### src/rtl/rst_seq_ctrl.sv
// DCM/PLL reset pulse, debounced lock wait with bounded retries,
// then staggered release of N_CH downstream resets.
module rst_seq_ctrl #(
    parameter int N_CH         = 3,
    parameter int DCM_RST_CYC  = 128,
    parameter int LOCK_FILT    = 8,
    parameter int LOCK_TIMEOUT = 4096,
    parameter int REL_DLY      = 2048,
    parameter int MAX_RETRY    = 3,
    localparam int RW = (MAX_RETRY > 0) ? $clog2(MAX_RETRY + 1) : 1
) (
    input  logic            pci_clk_in,
    input  logic            RESET,
    input  logic            locked_in,
    output logic            dcm_rst_out,
    output logic [N_CH-1:0] rst_out,
    output logic            all_ready,
    output logic            fault,
    output logic [RW-1:0]   retry_cnt,
    output logic [2:0]      state_o
);

    localparam int MAX_A = (DCM_RST_CYC > LOCK_TIMEOUT) ? DCM_RST_CYC : LOCK_TIMEOUT;
    localparam int MAX_C = (MAX_A > REL_DLY) ? MAX_A : REL_DLY;
    localparam int CW    = (MAX_C > 1) ? $clog2(MAX_C) : 1;
    localparam int CIW   = (N_CH > 1) ? $clog2(N_CH) : 1;
    localparam int FW    = $clog2(LOCK_FILT + 1);

    localparam logic [CW-1:0]  DCM_LAST  = CW'(DCM_RST_CYC - 1);
    localparam logic [CW-1:0]  TO_LAST   = CW'(LOCK_TIMEOUT - 1);
    localparam logic [CW-1:0]  REL_LAST  = CW'(REL_DLY - 1);
    localparam logic [CIW-1:0] CH_LAST   = CIW'(N_CH - 1);
    localparam logic [FW-1:0]  FILT_N    = FW'(LOCK_FILT);
    localparam logic [RW-1:0]  RETRY_MAX = RW'(MAX_RETRY);

    typedef enum logic [2:0] {
        S_DCM_RST   = 3'd0,
        S_WAIT_LOCK = 3'd1,
        S_RELEASE   = 3'd2,
        S_RUN       = 3'd3,
        S_FAULT     = 3'd4
    } state_t;

    state_t         state;
    logic [CW-1:0]  cnt;
    logic [CIW-1:0] ch_idx;
    logic           lock_s1;
    logic           lock_s2;
    logic [FW-1:0]  fcnt;
    logic           lock_f;

    // fcnt saturates at LOCK_FILT; lock drops the first synced-low cycle
    assign lock_f  = lock_s2 && (fcnt == FILT_N);
    assign state_o = state;

    always_ff @(posedge pci_clk_in) begin
        if (RESET) begin
            lock_s1 <= 1'b0;
            lock_s2 <= 1'b0;
            fcnt    <= '0;
        end else begin
            lock_s1 <= locked_in;
            lock_s2 <= lock_s1;
            if (!lock_s2)
                fcnt <= '0;
            else if (fcnt != FILT_N)
                fcnt <= fcnt + 1'b1;
        end
    end

    always_ff @(posedge pci_clk_in) begin
        if (RESET) begin
            state       <= S_DCM_RST;
            cnt         <= '0;
            ch_idx      <= '0;
            dcm_rst_out <= 1'b1;
            rst_out     <= '1;
            all_ready   <= 1'b0;
            fault       <= 1'b0;
            retry_cnt   <= '0;
        end else begin
            unique case (state)
                S_DCM_RST: begin
                    dcm_rst_out <= 1'b1;
                    rst_out     <= '1;
                    if (cnt == DCM_LAST) begin
                        state       <= S_WAIT_LOCK;
                        cnt         <= '0;
                        dcm_rst_out <= 1'b0;
                    end else begin
                        cnt <= cnt + 1'b1;
                    end
                end
                S_WAIT_LOCK: begin
                    if (lock_f) begin
                        state  <= S_RELEASE;
                        cnt    <= '0;
                        ch_idx <= '0;
                    end else if (cnt == TO_LAST) begin
                        cnt         <= '0;
                        dcm_rst_out <= 1'b1;
                        if (retry_cnt < RETRY_MAX) begin
                            retry_cnt <= retry_cnt + 1'b1;
                            state     <= S_DCM_RST;
                        end else begin
                            state <= S_FAULT;
                            fault <= 1'b1;
                        end
                    end else begin
                        cnt <= cnt + 1'b1;
                    end
                end
                S_RELEASE: begin
                    if (!lock_f) begin
                        state       <= S_DCM_RST;
                        cnt         <= '0;
                        ch_idx      <= '0;
                        rst_out     <= '1;
                        dcm_rst_out <= 1'b1;
                    end else if (cnt == REL_LAST) begin
                        cnt             <= '0;
                        rst_out[ch_idx] <= 1'b0;
                        if (ch_idx == CH_LAST) begin
                            state     <= S_RUN;
                            all_ready <= 1'b1;
                            retry_cnt <= '0;
                        end else begin
                            ch_idx <= ch_idx + 1'b1;
                        end
                    end else begin
                        cnt <= cnt + 1'b1;
                    end
                end
                S_RUN: begin
                    if (!lock_f) begin
                        state       <= S_DCM_RST;
                        cnt         <= '0;
                        ch_idx      <= '0;
                        rst_out     <= '1;
                        all_ready   <= 1'b0;
                        dcm_rst_out <= 1'b1;
                    end
                end
                S_FAULT: begin
                    dcm_rst_out <= 1'b1;
                    rst_out     <= '1;
                    fault       <= 1'b1;
                end
                default: begin
                    state <= S_DCM_RST;
                    cnt   <= '0;
                end
            endcase
        end
    end

endmodule
### config.mk
export PLATFORM = ihp-sg13g2
export DESIGN_NAME = rst_seq_ctrl
export DESIGN_NICKNAME = d
export VERILOG_FILES = /design/src/rtl/rst_seq_ctrl.sv
export SDC_FILE = /design/constraint.sdc
export NUM_CORES = 1
export LEC_CHECK = 0
export ABC_AREA = 1
export BUFFER_PORTS_ARGS = -buffer_cell sg13g2_buf_2
export CAP_MARGIN = 10
export CORE_MARGIN = 24
export CORE_UTILIZATION = 59
export CTS_CLUSTER_DIAMETER = 60
export DETAILED_ROUTE_END_ITERATION = 16
export PLACE_DENSITY_LB_ADDON = 0.05
export SYNTH_ARGS = -nofsm -noshare
export SYNTH_HDL_FRONTEND = slang
export SYNTH_SLANG_ARGS = --single-unit
export TNS_END_PERCENT = 20
### constraint.sdc
create_clock -name pci_clk_in -period 1.41 [get_ports pci_clk_in]
set_input_delay 0.282 -clock pci_clk_in [delete_from_list [all_inputs] [get_ports pci_clk_in]]
set_output_delay 0.282 -clock pci_clk_in [all_outputs]
set_load 0.005 [all_outputs]
### Word-level counts from Yosys, hierarchy flattened

Index checks and enable logic that the tools add are counted.

* magnitude comparators: 3
* div/mod/pow operators: 0
* bitwise operators: 4
* $add $sub $neg: 4
* $mul: 0
* multiplexer cells: 49
* equal/unequal tests: 25
* shifts and indexed selects: 0
* reduce and logical (&&, ||, !) cells: 20

Operators with widths (number)
* 12-bit two-way mux: 6
* 12-bit one-hot mux with 5 select lines: 1
* 3-bit two-way mux: 11
* 2-bit two-way mux: 11
* 2-bit inequality test (second input constant): 11
* 3-bit one-hot mux with 5 select lines: 1
* 12-bit by 1-bit adder with 12-bit output (second input constant): 1
* 12-bit by 11-bit equality test with 1-bit output (second input constant): 1
* 12-bit equality test (second input constant): 1
* 12-bit by 7-bit equality test with 1-bit output (second input constant): 1
* 1-bit two-way mux: 12
* 3-bit inequality test (second input constant): 4
* 5-bit AND reduction: 2
* 3-bit one-hot mux with 3 select lines: 1
* 4-bit AND reduction: 2
* 7-bit AND reduction: 1
* 3-bit by 2-bit equality test with 1-bit output (second input constant): 2
* 2-bit one-hot mux with 3 select lines: 1
* 6-bit AND reduction: 1
* 2-bit nonzero test: 3
* 3-bit nonzero test: 2
* 2-bit OR reduction: 3
* 2-bit by 1-bit adder with 2-bit output (second input constant): 2
* 4-bit by 1-bit adder with 4-bit output (second input constant): 1
* 20 further kinds: 23

* word-level logic and storage cells: 116
* memory bits (read-only): 0
* register bits: 31
* output and inout bits: 11
* latch bits: 0
* input port bits: 3
* RAM bits: 0
* memories kept: 0

### Depth between registers and ports, before layout

Gate-level depths: netlist of run 1.

* word-level depth: 9
* mapped depth: 12
* mapped depth without buffers: 12

### Worst setup path before layout of run 1

No wires, ideal clock.

* kind: register -> register
* start point: reg cnt[0]
* end point: reg rst_out[1]
* slack: 0.179 ns
* setup time: 0.122 ns
* stages on the path, launching flop included: 11
* path buffers: 1
* period minus slack after synthesis: 1.231 ns
* arrival time: 1.109 ns
* path through: dfrbpq_1 > nand2_2 > inv_2 > nand4_1 > nor3_2 > nand2_2 > o21ai_1 > buf_4 > nand2_2 > o21ai_1 > nand2_1

* cells in the longest elaborated chain, start to end: 3

Ends and longest elaborated chain
* from (decl): line 45 `logic [CW-1:0] cnt;`
* from (signal assigned): line 91 `cnt <= cnt + 1'b1;`
* from (signal assigned): line 110 `cnt <= cnt + 1'b1;`
* from (signal assigned): line 131 `cnt <= cnt + 1'b1;`
* 12-bit by 11-bit equality test with 1-bit output: line 120 `end else if (cnt == REL_LAST) begin`
* 3-bit inequality test (no source line)
* 3-bit AND reduction (no source line)
* to (signal assigned): line 118 `rst_out <= '1;`
* to (signal, indexed assignment): line 122 `rst_out[ch_idx] <= 1'b0;`
* to (signal assigned): line 139 `rst_out <= '1;`
* to (decl): line 16 `output logic [N_CH-1:0] rst_out,`

Every way passes these cells.
A chain may end at the register's enable or synchronous reset.

### Final worst setup path of run 1

* start point: reg cnt[3]
* end point: reg ch_idx[1]

* cells in the longest elaborated chain, start to end: 3

Ends and longest elaborated chain
* 12-bit by 11-bit equality test with 1-bit output: line 120
* 3-bit inequality test (no source line)
* 5-bit AND reduction (no source line)
* to (signal assigned): line 128 `ch_idx <= ch_idx + 1'b1;`
* to (decl): line 46 `logic [CIW-1:0] ch_idx;`

Every way passes these cells.

==> results of run 1 <==
==> critical path: stages, from the launching register on <==
cell and delay, ns:
dfrbpq_2 0.20, nand2_2 0.06, nor2b_2 0.05, nand4_1 0.17, nor3_2 0.17, nand2_2 0.09
o21ai_1 0.13, buf_2 0.13, buf_1 0.09, a21oi_2 0.06, nor3_2 0.08
==> per-layer routing <==
metal	vias to the layer above	GRT usage	part of all wire
Metal5	-	0	0
Metal2	683	0.127	0.51
Metal4	0	0	0.044
Metal1	851	-	-
Metal3	48	0.0848	0.45
==> what timing repair did <==
item	4_1_cts	5_1_grt
gates resized for setup	0	21
hold buffers	0	0
setup endpoints to repair	1	18
pin swaps	1	7
setup buffers	1	5
==> power by group <==
part	total, mW	switching, mW	internal, mW
Clock	0.429	0.194	0.235
Combinational	0.539	0.312	0.227
Sequential	1.40	0.0566	1.34
Total	2.37	0.563	1.81
==> worst min path at each step <==
stage                    to  slack, ns  cells past startpoint
floorplan           lock_s2       0.25                      1
global placement    lock_s2       0.25                      1
detailed placement  lock_s2       0.25                      1
CTS                 lock_s1       0.21                      2
global route        lock_s1       0.19                      2
finish              lock_s1       0.22                      2
==> cell usage after synthesis <==
library cell	n
nor2_1	26
nand4_1	3
a22oi_1	1
o21ai_1	12
buf_4	1
and3_1	1
nor2b_1	11
nor3_1	15
nand2_2	3
tiehi	1
nor2b_2	2
nand2b_1	1
inv_2	2
a21oi_2	1
nor4_1	1
inv_1	33
nand2_1	39
dfrbpq_1	31
a21oi_1	13
xnor2_1	1
nand3_1	18
buf_1	2
a221oi_1	3
nor3_2	1
==> sequential cells by signal (all words and copies together), names as in the netlist <==
register,cells
ch_idx,2
lock_s2,1
state_o,3
all_ready,1
retry_cnt,2
lock_s1,1
rst_out,3
fcnt,4
dcm_rst_out,1
fault,1
cnt,12
==> cells in the final DEF, fill, tap and decap left out, drive strengths merged, types with 3 or more instances in the layout <==
cell type / instances
nor2: 26
nor2b: 13
dfrbpq: 31
o21ai: 12
buf: 41
a21oi: 14
nand4: 3
tiehi: 31
nand2: 42
nor3: 16
nand3: 18
inv: 36
a221oi: 3
==> cell families (layout without fill, tap and decap cells) <==
logic type | after synthesis | in the layout
AND/OR/NAND/NOR | 121 | 121
buffers and inverters | 38 | 77
flip-flops | 31 | 31
AO/OA/AOI/OAI | 30 | 30
other | 1 | 31
XOR/XNOR | 1 | 1
==> cell type report <==
| class | count | area, um^2 | share of cell area |
|---|---|---|---|
| timing repair buffer | 32 | 259 | 0.0697 |
| clock buffer | 9 | 131 | 0.0351 |
| multi-input combinational | 152 | 1380 | 0.371 |
| inverter | 35 | 198 | 0.0531 |
| tie | 31 | 225 | 0.0604 |
| sequential | 31 | 1520 | 0.409 |
| clock inverter | 1 | 5.44 | 0.00146 |
==> metrics by stage <==
step / util / cell area (um^2)
detailed placement: 0.709 / 3470
global route: 0.760 / 3720
finish: 0.760 / 3720
global placement: 0.709 / 3470
floorplan: - / 3290
CTS: 0.738 / 3610
==> results.py, run 1 <==
metrics = {
    "run_status": {
        "status": "finished clean",
    },
    "die": {
        "core_um2": 4900,
        "taps": 0,
        "die_w_um": 120,
        "start_util": 0.627,
        "rows": 18,
        "ios": 14,
        "die_h_um": 120,
        "die-area_um2": 14400,
    },
    "layout": {
        "finalNonFillerCells": 291,
        "fillers": 229,
        "n_antenna_cell": 0,
        "drive_gt1_frac": 0.179,
        "synthToLayoutAreaGrowth_pct": 21.3,
        "nNetsFinal": 295,
    },
    "worst_setup_path": {
        "worstRegToRegCells": 10,
        "crit_end": "ch_idx[1]",
        "r2r_setup_slack_ns": 0.06,
        "crit_start": "cnt[3]",
        "path_class": "flop to flop",
        "start_kind": "flop",
        "cp-end-kind": "flop",
        "worstPathArrival_ns": 1.45,
        "required_ns": 1.50,
        "r2r-start": "cnt[3]",
        "r2r-end": "ch_idx[1]",
        "worstPathMaxFanout": 5,
    },
    "yosys": {
        "synth_xor_area_frac": 0.00473,
        "yosys_warnings": 1,
        "synth_top_cell_by_area": "dfrbpq_1",
        "synth_comb_area_leader": "simple AND/OR/NAND/NOR gates",
        "synth_seq_cells": 31,
        "ys_top_cells_by_area": "dfrbpq_1 (49%), nand2_1 (9.2%), nor2_1 (6.1%)",
        "synth.area.mux_share": 0,
        "synth_compound_area_frac": 0.0963,
        "synth_top_cell_area_share": 0.495,
        "avgSynthCellArea_um2": 13.8,
        "syn_inst": 222,
        "netlist_area_um2": 3070,
        "synthDistinctLibCells": 24,
        "synth-simple-area-share": 0.329,
        "ys_seq_area_frac": 0.495,
    },
    "detailed_routing": {
        "vias_per_cell": 5.44,
        "first_iter_violations": 81,
        "dr.pass1.iters": 4,
        "wl_per_cell_um": 17.4,
        "routed-wl-metal4_um": 223,
        "vias": 1582,
        "drcViolationCount": 0,
        "wirelength_metal2_um": 2580,
        "wl_um": 5070,
        "metal3_wirelength_um": 2270,
        "ant_nets": 0,
    },
    "global_routing": {
        "grt-ovfl-total": 0,
        "gr-usage-all-layers": 0.0519,
        "grt_max_degree": 9,
        "grt_pass1_vias": 1533,
        "grt_antenna_before_repair": 0,
        "grt_pass1_wl_um": 8240,
    },
    "place": {
        "placed_cells": 275,
        "dpl.hpwl_um": 3970,
        "dp_slack_ns": 0.0208,
        "portBuffers": 13,
        "gp_congestion": 0.469,
    },
    "sta": {
        "finClkSkew_ns": 0.00419,
        "rsz0062_at_grt": "true",
        "fmax_mhz": 738,
        "drv_fanout": 0,
        "finalHoldViolations": 0,
        "min_period_ns": 1.35,
        "hold_ws_ns": 0.216,
        "tightest_slew_ns": 0.192,
        "relSlewSlack": 0.924,
        "finalSetupViolCount": 0,
        "maxSlewViolCount": 0,
        "setup_tns_ns": 0,
        "setup_ws_ns": 0.0559,
        "period_share": 0.960,
    },
    "clock_network": {
        "clock-sinks": 31,
        "clock_path_buffers": 2,
        "clkLatencyLatePin_ns": 0.22,
        "cts_htree_levels": 3,
        "cts-root-buf": "buf_4",
        "cts_tree": "built",
        "cts.clk_slew.worst_paths_ns": 0.04,
        "cts_buffers": 9,
    },
    "flow_run": {
        "max_cap_viol_count": 0,
    },
    "power": {
        "leakage_nw": 90.3,
        "power.density_nw_per_um2": 636,
        "p_total_mw": 2.37,
        "ir_drop_mv": 10.7,
    },
    "worst_hold_path": {
        "hold_class": "input pin to flop",
        "min_from": "locked_in",
    },
}
(Power assumes the default switching activity.)
==> run 2, diff against run 1 <==
- RECOVER_POWER: default -> 25
==> results.py, run 2 (synthesis results as in run 1) <==
metrics = {
    "sta": {
        "tightest_slew_ns": 0.192,
        "drv_fanout": 0,
        "fmax_mhz": 740,
        "finClkSkew_ns": 0.00419,
        "min_period_ns": 1.35,
        "maxSlewViolCount": 0,
        "setup_ws_ns": 0.0584,
        "period_share": 0.959,
        "relSlewSlack": 0.923,
        "setup_tns_ns": 0,
        "finalSetupViolCount": 0,
        "hold_ws_ns": 0.216,
        "finalHoldViolations": 0,
        "rsz0062_at_grt": "true",
    },
    "worst_setup_path": {
        "cp_top_family": "simple AND/OR/NAND/NOR gates",
        "slowest_stage": "dfrbpq_2",
        "critPathMaxStageDelay_ns": 0.20,
        "worstPathMaxFanout": 5,
        "worstRegToRegCells": 10,
        "cp-end-kind": "flop",
        "start_kind": "flop",
        "path_depth": 10,
        "worstPathArrival_ns": 1.44,
        "cp_cell_sequence": "nand2_2 > nor2b_2 > nand4_1 > nor3_2 > nand2_2 > o21ai_1 > buf_2 > buf_1 > a21oi_2 > nor3_2",
        "path_buf_inv": 2,
        "path_class": "flop to flop",
        "required_ns": 1.50,
    },
    "layout": {
        "n_antenna_cell": 0,
        "layout_common_cells": "inv_1 (32), nand2_1 (32), tiehi (31)",
        "final_area_um2": 3720,
        "synthToLayoutAreaGrowth_pct": 21.2,
        "largest_reg_flops": 12,
        "multi_input_area_um2": 1380,
        "register_area_um2": 1520,
        "fillers": 228,
        "nNetsFinal": 295,
        "reg_top3": "cnt x12, fcnt x4",
        "drive_gt1_frac": 0.168,
        "regMostFlops": "cnt",
    },
    "power": {
        "p_total_mw": 2.36,
        "p_switching_mw": 0.562,
        "clkPwrFrac": 0.181,
        "netSwitchingFraction": 0.238,
        "power.density_nw_per_um2": 636,
        "pwr-share-seq": 0.592,
        "leakage_nw": 90.8,
        "internal-power_mw": 1.80,
        "ir_drop_mv": 11.0,
        "power_frac_comb": 0.227,
    },
    "global_routing": {
        "gr-usage-all-layers": 0.0519,
        "grt_antenna_before_repair": 0,
        "grt-ovfl-total": 0,
        "grt_pass1_wl_um": 8240,
        "grt_max_degree": 9,
        "grt_pass1_vias": 1533,
    },
    "clock_network": {
        "cts.clk_slew.worst_paths_ns": 0.04,
        "clkLatencyLatePin_ns": 0.22,
        "cts_buffers": 9,
        "clock_path_buffers": 2,
        "cts_tree": "built",
        "cts-root-buf": "buf_4",
        "clock-sinks": 31,
        "cts_htree_levels": 3,
    },
    "die": {
        "taps": 0,
        "die-area_um2": 14400,
        "die_w_um": 120,
        "start_util": 0.627,
        "core_um2": 4900,
        "rows": 18,
        "die_h_um": 120,
        "ios": 14,
    },
    "worst_hold_path": {
        "hold_class": "input pin to flop",
        "hold_depth": 2,
    },
    "flow_run": {
        "max_cap_viol_count": 0,
    },
    "place": {
        "dp_slack_ns": 0.0208,
        "postPlaceCellArea_um2": 3470,
        "dpl.hpwl_um": 3970,
        "gp_congestion": 0.469,
        "portBuffers": 13,
    },
    "detailed_routing": {
        "wl_per_cell_um": 17.4,
        "wl_um": 5060,
        "ant_nets": 0,
        "vias": 1588,
        "first_iter_violations": 54,
        "drcViolationCount": 0,
        "dr.pass1.iters": 4,
        "vias_per_cell": 5.46,
    },
    "run_status": {
        "status": "finished clean",
    },
}
[run 2: cell count changes in the layout (fill, tap and decap cells not counted)]
cell,previous run,this run
buf_1,17,20
buf_2,15,12
[run 2: final timing paths]
check,start,endpoint,slack [ns]
setup / recovery,cnt[3],ch_idx[1],0.06
hold / removal,locked_in,lock_s1,0.22
setup reg to reg,cnt[3],ch_idx[1],0.06
hold reg to reg,lock_s1,lock_s2,0.26
[run 2: area by class of cell]
cell class | instances | share of cell area
clock buffer | 9 | 0.0351
inverter | 35 | 0.0532
clock inverter | 1 | 0.00146
sequential | 31 | 0.410
timing repair buffer | 32 | 0.0683
tie | 31 | 0.0605
multi-input combinational | 152 | 0.372
[run 2: power by group through the flow]
| stage | clock (mW) | sequential (mW) | combinational [mW] |
|---|---|---|---|
| floorplan | 0 | 1.40 | 0.343 |
| global placement | 0 | 1.41 | 0.491 |
| detailed placement | 0 | 1.41 | 0.497 |
| CTS | 0.446 | 1.39 | 0.503 |
| global route | 0.482 | 1.41 | 0.614 |
| finish | 0.429 | 1.40 | 0.537 |
[run 2: repair_timing]
| action | in CTS | in global routing |
|---|---|---|
| setup buffers | 1 | 5 |
| hold buffers | 0 | 0 |
| endpoints found under the setup margin | 1 | 18 |
| resized for setup | 0 | 21 |
| pin swaps | 1 | 7 |
[run 2: per-layer routing]
metal / share of wire / global-route usage / wire length, um
Metal3: 0.45 / 0.0848 / 2270
Metal5: 0 / 0 / 0
Metal4: 0.039 / 0 / 196
Metal2: 0.51 / 0.127 / 2600
[run 2: per-stage QoR]
stage / util / std cells
global route: 0.759 / 291
floorplan: - / 252
global placement: 0.709 / 275
detailed placement: 0.709 / 275
CTS: 0.738 / 286
finish: 0.759 / 291
[run 2: worst reg2reg max path, stage by stage (launching register included)]
cell      delay, ns
dfrbpq_2       0.20
nand2_2        0.06
nor2b_2        0.05
nand4_1        0.17
nor3_2         0.17
nand2_2        0.09
o21ai_1        0.13
buf_2          0.13
buf_1          0.09
a21oi_2        0.06
nor3_2         0.08
==> run 3, diff against run 2 <==
- CORE_ASPECT_RATIO: default -> 2
- CORE_UTILIZATION: 59 -> 30
==> results.py, run 3 (synthesis results as in run 1) <==
metrics = {
    "run_status": {
        "status": "finished clean",
    },
    "power": {
        "p_switching_mw": 0.634,
        "leakage_nw": 400,
        "internal-power_mw": 2.04,
        "pwr-share-seq": 0.524,
        "power_frac_comb": 0.204,
        "power.density_nw_per_um2": 706,
        "clkPwrFrac": 0.272,
        "ir_drop_mv": 36.5,
        "netSwitchingFraction": 0.237,
    },
    "clock_network": {
        "cts_tree": "built",
        "cts_htree_levels": 3,
        "cts.clk_slew.worst_paths_ns": 0.03,
        "cts-root-buf": "buf_8",
        "clkLatencyLatePin_ns": 0.17,
        "clock-sinks": 31,
        "cts_hold_buf": 0,
        "cts_buffers": 9,
        "clock_path_buffers": 2,
    },
    "layout": {
        "drive_gt1_frac": 0.144,
        "layout_common_cells": "nand2_1 (36), inv_1 (34), tiehi (31)",
        "regMostFlops": "cnt",
        "n_antenna_cell": 0,
        "finalNonFillerCells": 292,
        "reg_top3": "cnt x12, fcnt x4",
        "fillers": 668,
        "final_common_cell": "nand2_1",
        "nNetsFinal": 296,
        "synthToLayoutAreaGrowth_pct": 23.3,
        "largest_reg_flops": 12,
    },
    "detailed_routing": {
        "vias_per_cell": 5.33,
        "first_iter_violations": 48,
        "dr.pass1.iters": 4,
        "wl_um": 6150,
        "wl_per_cell_um": 21.1,
        "ant_nets": 0,
        "drcViolationCount": 0,
        "vias": 1556,
    },
    "worst_setup_path": {
        "start_kind": "flop",
        "path_class": "flop to flop",
        "worstPathArrival_ns": 1.38,
        "required_ns": 1.46,
        "worstRegToRegCells": 10,
        "worstPathMaxFanout": 8,
        "cp-end-kind": "flop",
    },
    "global_routing": {
        "gr-usage-all-layers": 0.0423,
        "grt_pass1_wl_um": 9780,
        "grt_max_degree": 9,
        "grt-ovfl-total": 0,
        "grt_antenna_before_repair": 0,
        "grt_pass1_vias": 1511,
    },
    "die": {
        "taps": 0,
        "ios": 14,
        "die_h_um": 191,
        "die-area_um2": 22800,
        "start_util": 0.307,
        "rows": 37,
        "core_um2": 10000,
        "die_w_um": 120,
    },
    "sta": {
        "finalHoldViolations": 0,
        "rsz0062_at_grt": "true",
        "setup_ws_ns": 0.0808,
        "period_share": 0.943,
        "drv_fanout": 0,
        "finClkSkew_ns": 0.00411,
        "min_period_ns": 1.33,
        "fmax_mhz": 752,
        "finalSetupViolCount": 0,
        "maxSlewViolCount": 0,
        "relSlewSlack": 0.918,
        "tightest_slew_ns": 0.205,
    },
    "place": {
        "placed_cells": 281,
        "portBuffers": 13,
        "gp_congestion": 0.476,
        "dpl.hpwl_um": 4990,
        "dp_slack_ns": 0.0582,
    },
    "worst_hold_path": {
        "hold_depth": 1,
        "hold_class": "flop to flop",
    },
    "flow_run": {
        "max_cap_viol_count": 0,
    },
}
==> run 3: cell types whose count changed in the layout (fill, tap and decap cells not counted), moves of 2 or more <==
| cell | change |
|---|---|
| inv_2 | -2 |
| nand2_1 | +4 |
| buf_8 | +9 |
| buf_4 | -8 |
| inv_1 | +2 |
| nand2_2 | -4 |
==> run 3: layout make-up <==
class                           instances  area, um^2  area share
Multi-Input combinational cell        152        1360       0.358
Tie cell                               31         225      0.0594
Timing Repair Buffer                   33         269      0.0709
Clock inverter                          1        5.44     0.00144
Sequential cell                        31        1520       0.403
Clock buffer                            9         212      0.0561
Inverter                               35         194      0.0513
==> run 3: path summary, 6_finish.rpt <==
path	from	to	slack, ns
setup reg to reg	cnt[3]	rst_out[1]	0.08
setup / recovery	cnt[3]	rst_out[1]	0.08
hold / removal	lock_s1	lock_s2	0.25
hold reg to reg	lock_s1	lock_s2	0.25
==> run 3: metal layers <==
metal,wire (um),GRT usage,vias up
Metal1,-,-,859
Metal3,2130,0.0510,27
Metal2,3820,0.127,670
Metal5,0,0,-
Metal4,208,0,0
==> run 3: power groups by stage <==
stage          combinational, mW  clock [mW]  sequential, mW
5_1_grt                    0.621       0.791            1.41
3_5_place_dp               0.548           0            1.41
4_1_cts                    0.549       0.747            1.40
6_report                   0.546       0.727            1.40
3_3_place_gp               0.553           0            1.41
2_1_floorplan              0.343           0            1.40
==> run 3: worst max-delay path, cell delays in order, from the launching register on <==
cell and delay (ns):
dfrbpq_2 0.19, nand2_2 0.05, nor2b_2 0.04, nand4_1 0.19, nor3_2 0.19, nand2_2 0.09, o21ai_1 0.10, buf_4 0.14
nand2_2 0.08, o21ai_1 0.10, nand2_1 0.05
==> run 3: what timing repair did <==
action	in CTS	in global routing
endpoints found under the setup margin	0	16
gates resized for setup	0	14
setup buffers	0	1
==> run 3: metrics by stage <==
| stage | util | setup TNS [ns] | cell area [um^2] | power [mW] | hold slack [ns] |
|---|---|---|---|---|---|
| after CTS | 0.374 | 0 | 3740 | 2.70 | 0.247 |
| final | 0.378 | 0 | 3780 | 2.67 | 0.254 |
| after floorplan | - | 0 | 3290 | 1.75 | 0.246 |
| after global routing | 0.378 | -0.0581 | 3780 | 2.83 | 0.244 |
| after detailed placement | 0.352 | 0 | 3520 | 1.96 | 0.252 |
| after global placement | 0.352 | 0 | 3520 | 1.96 | 0.250 |
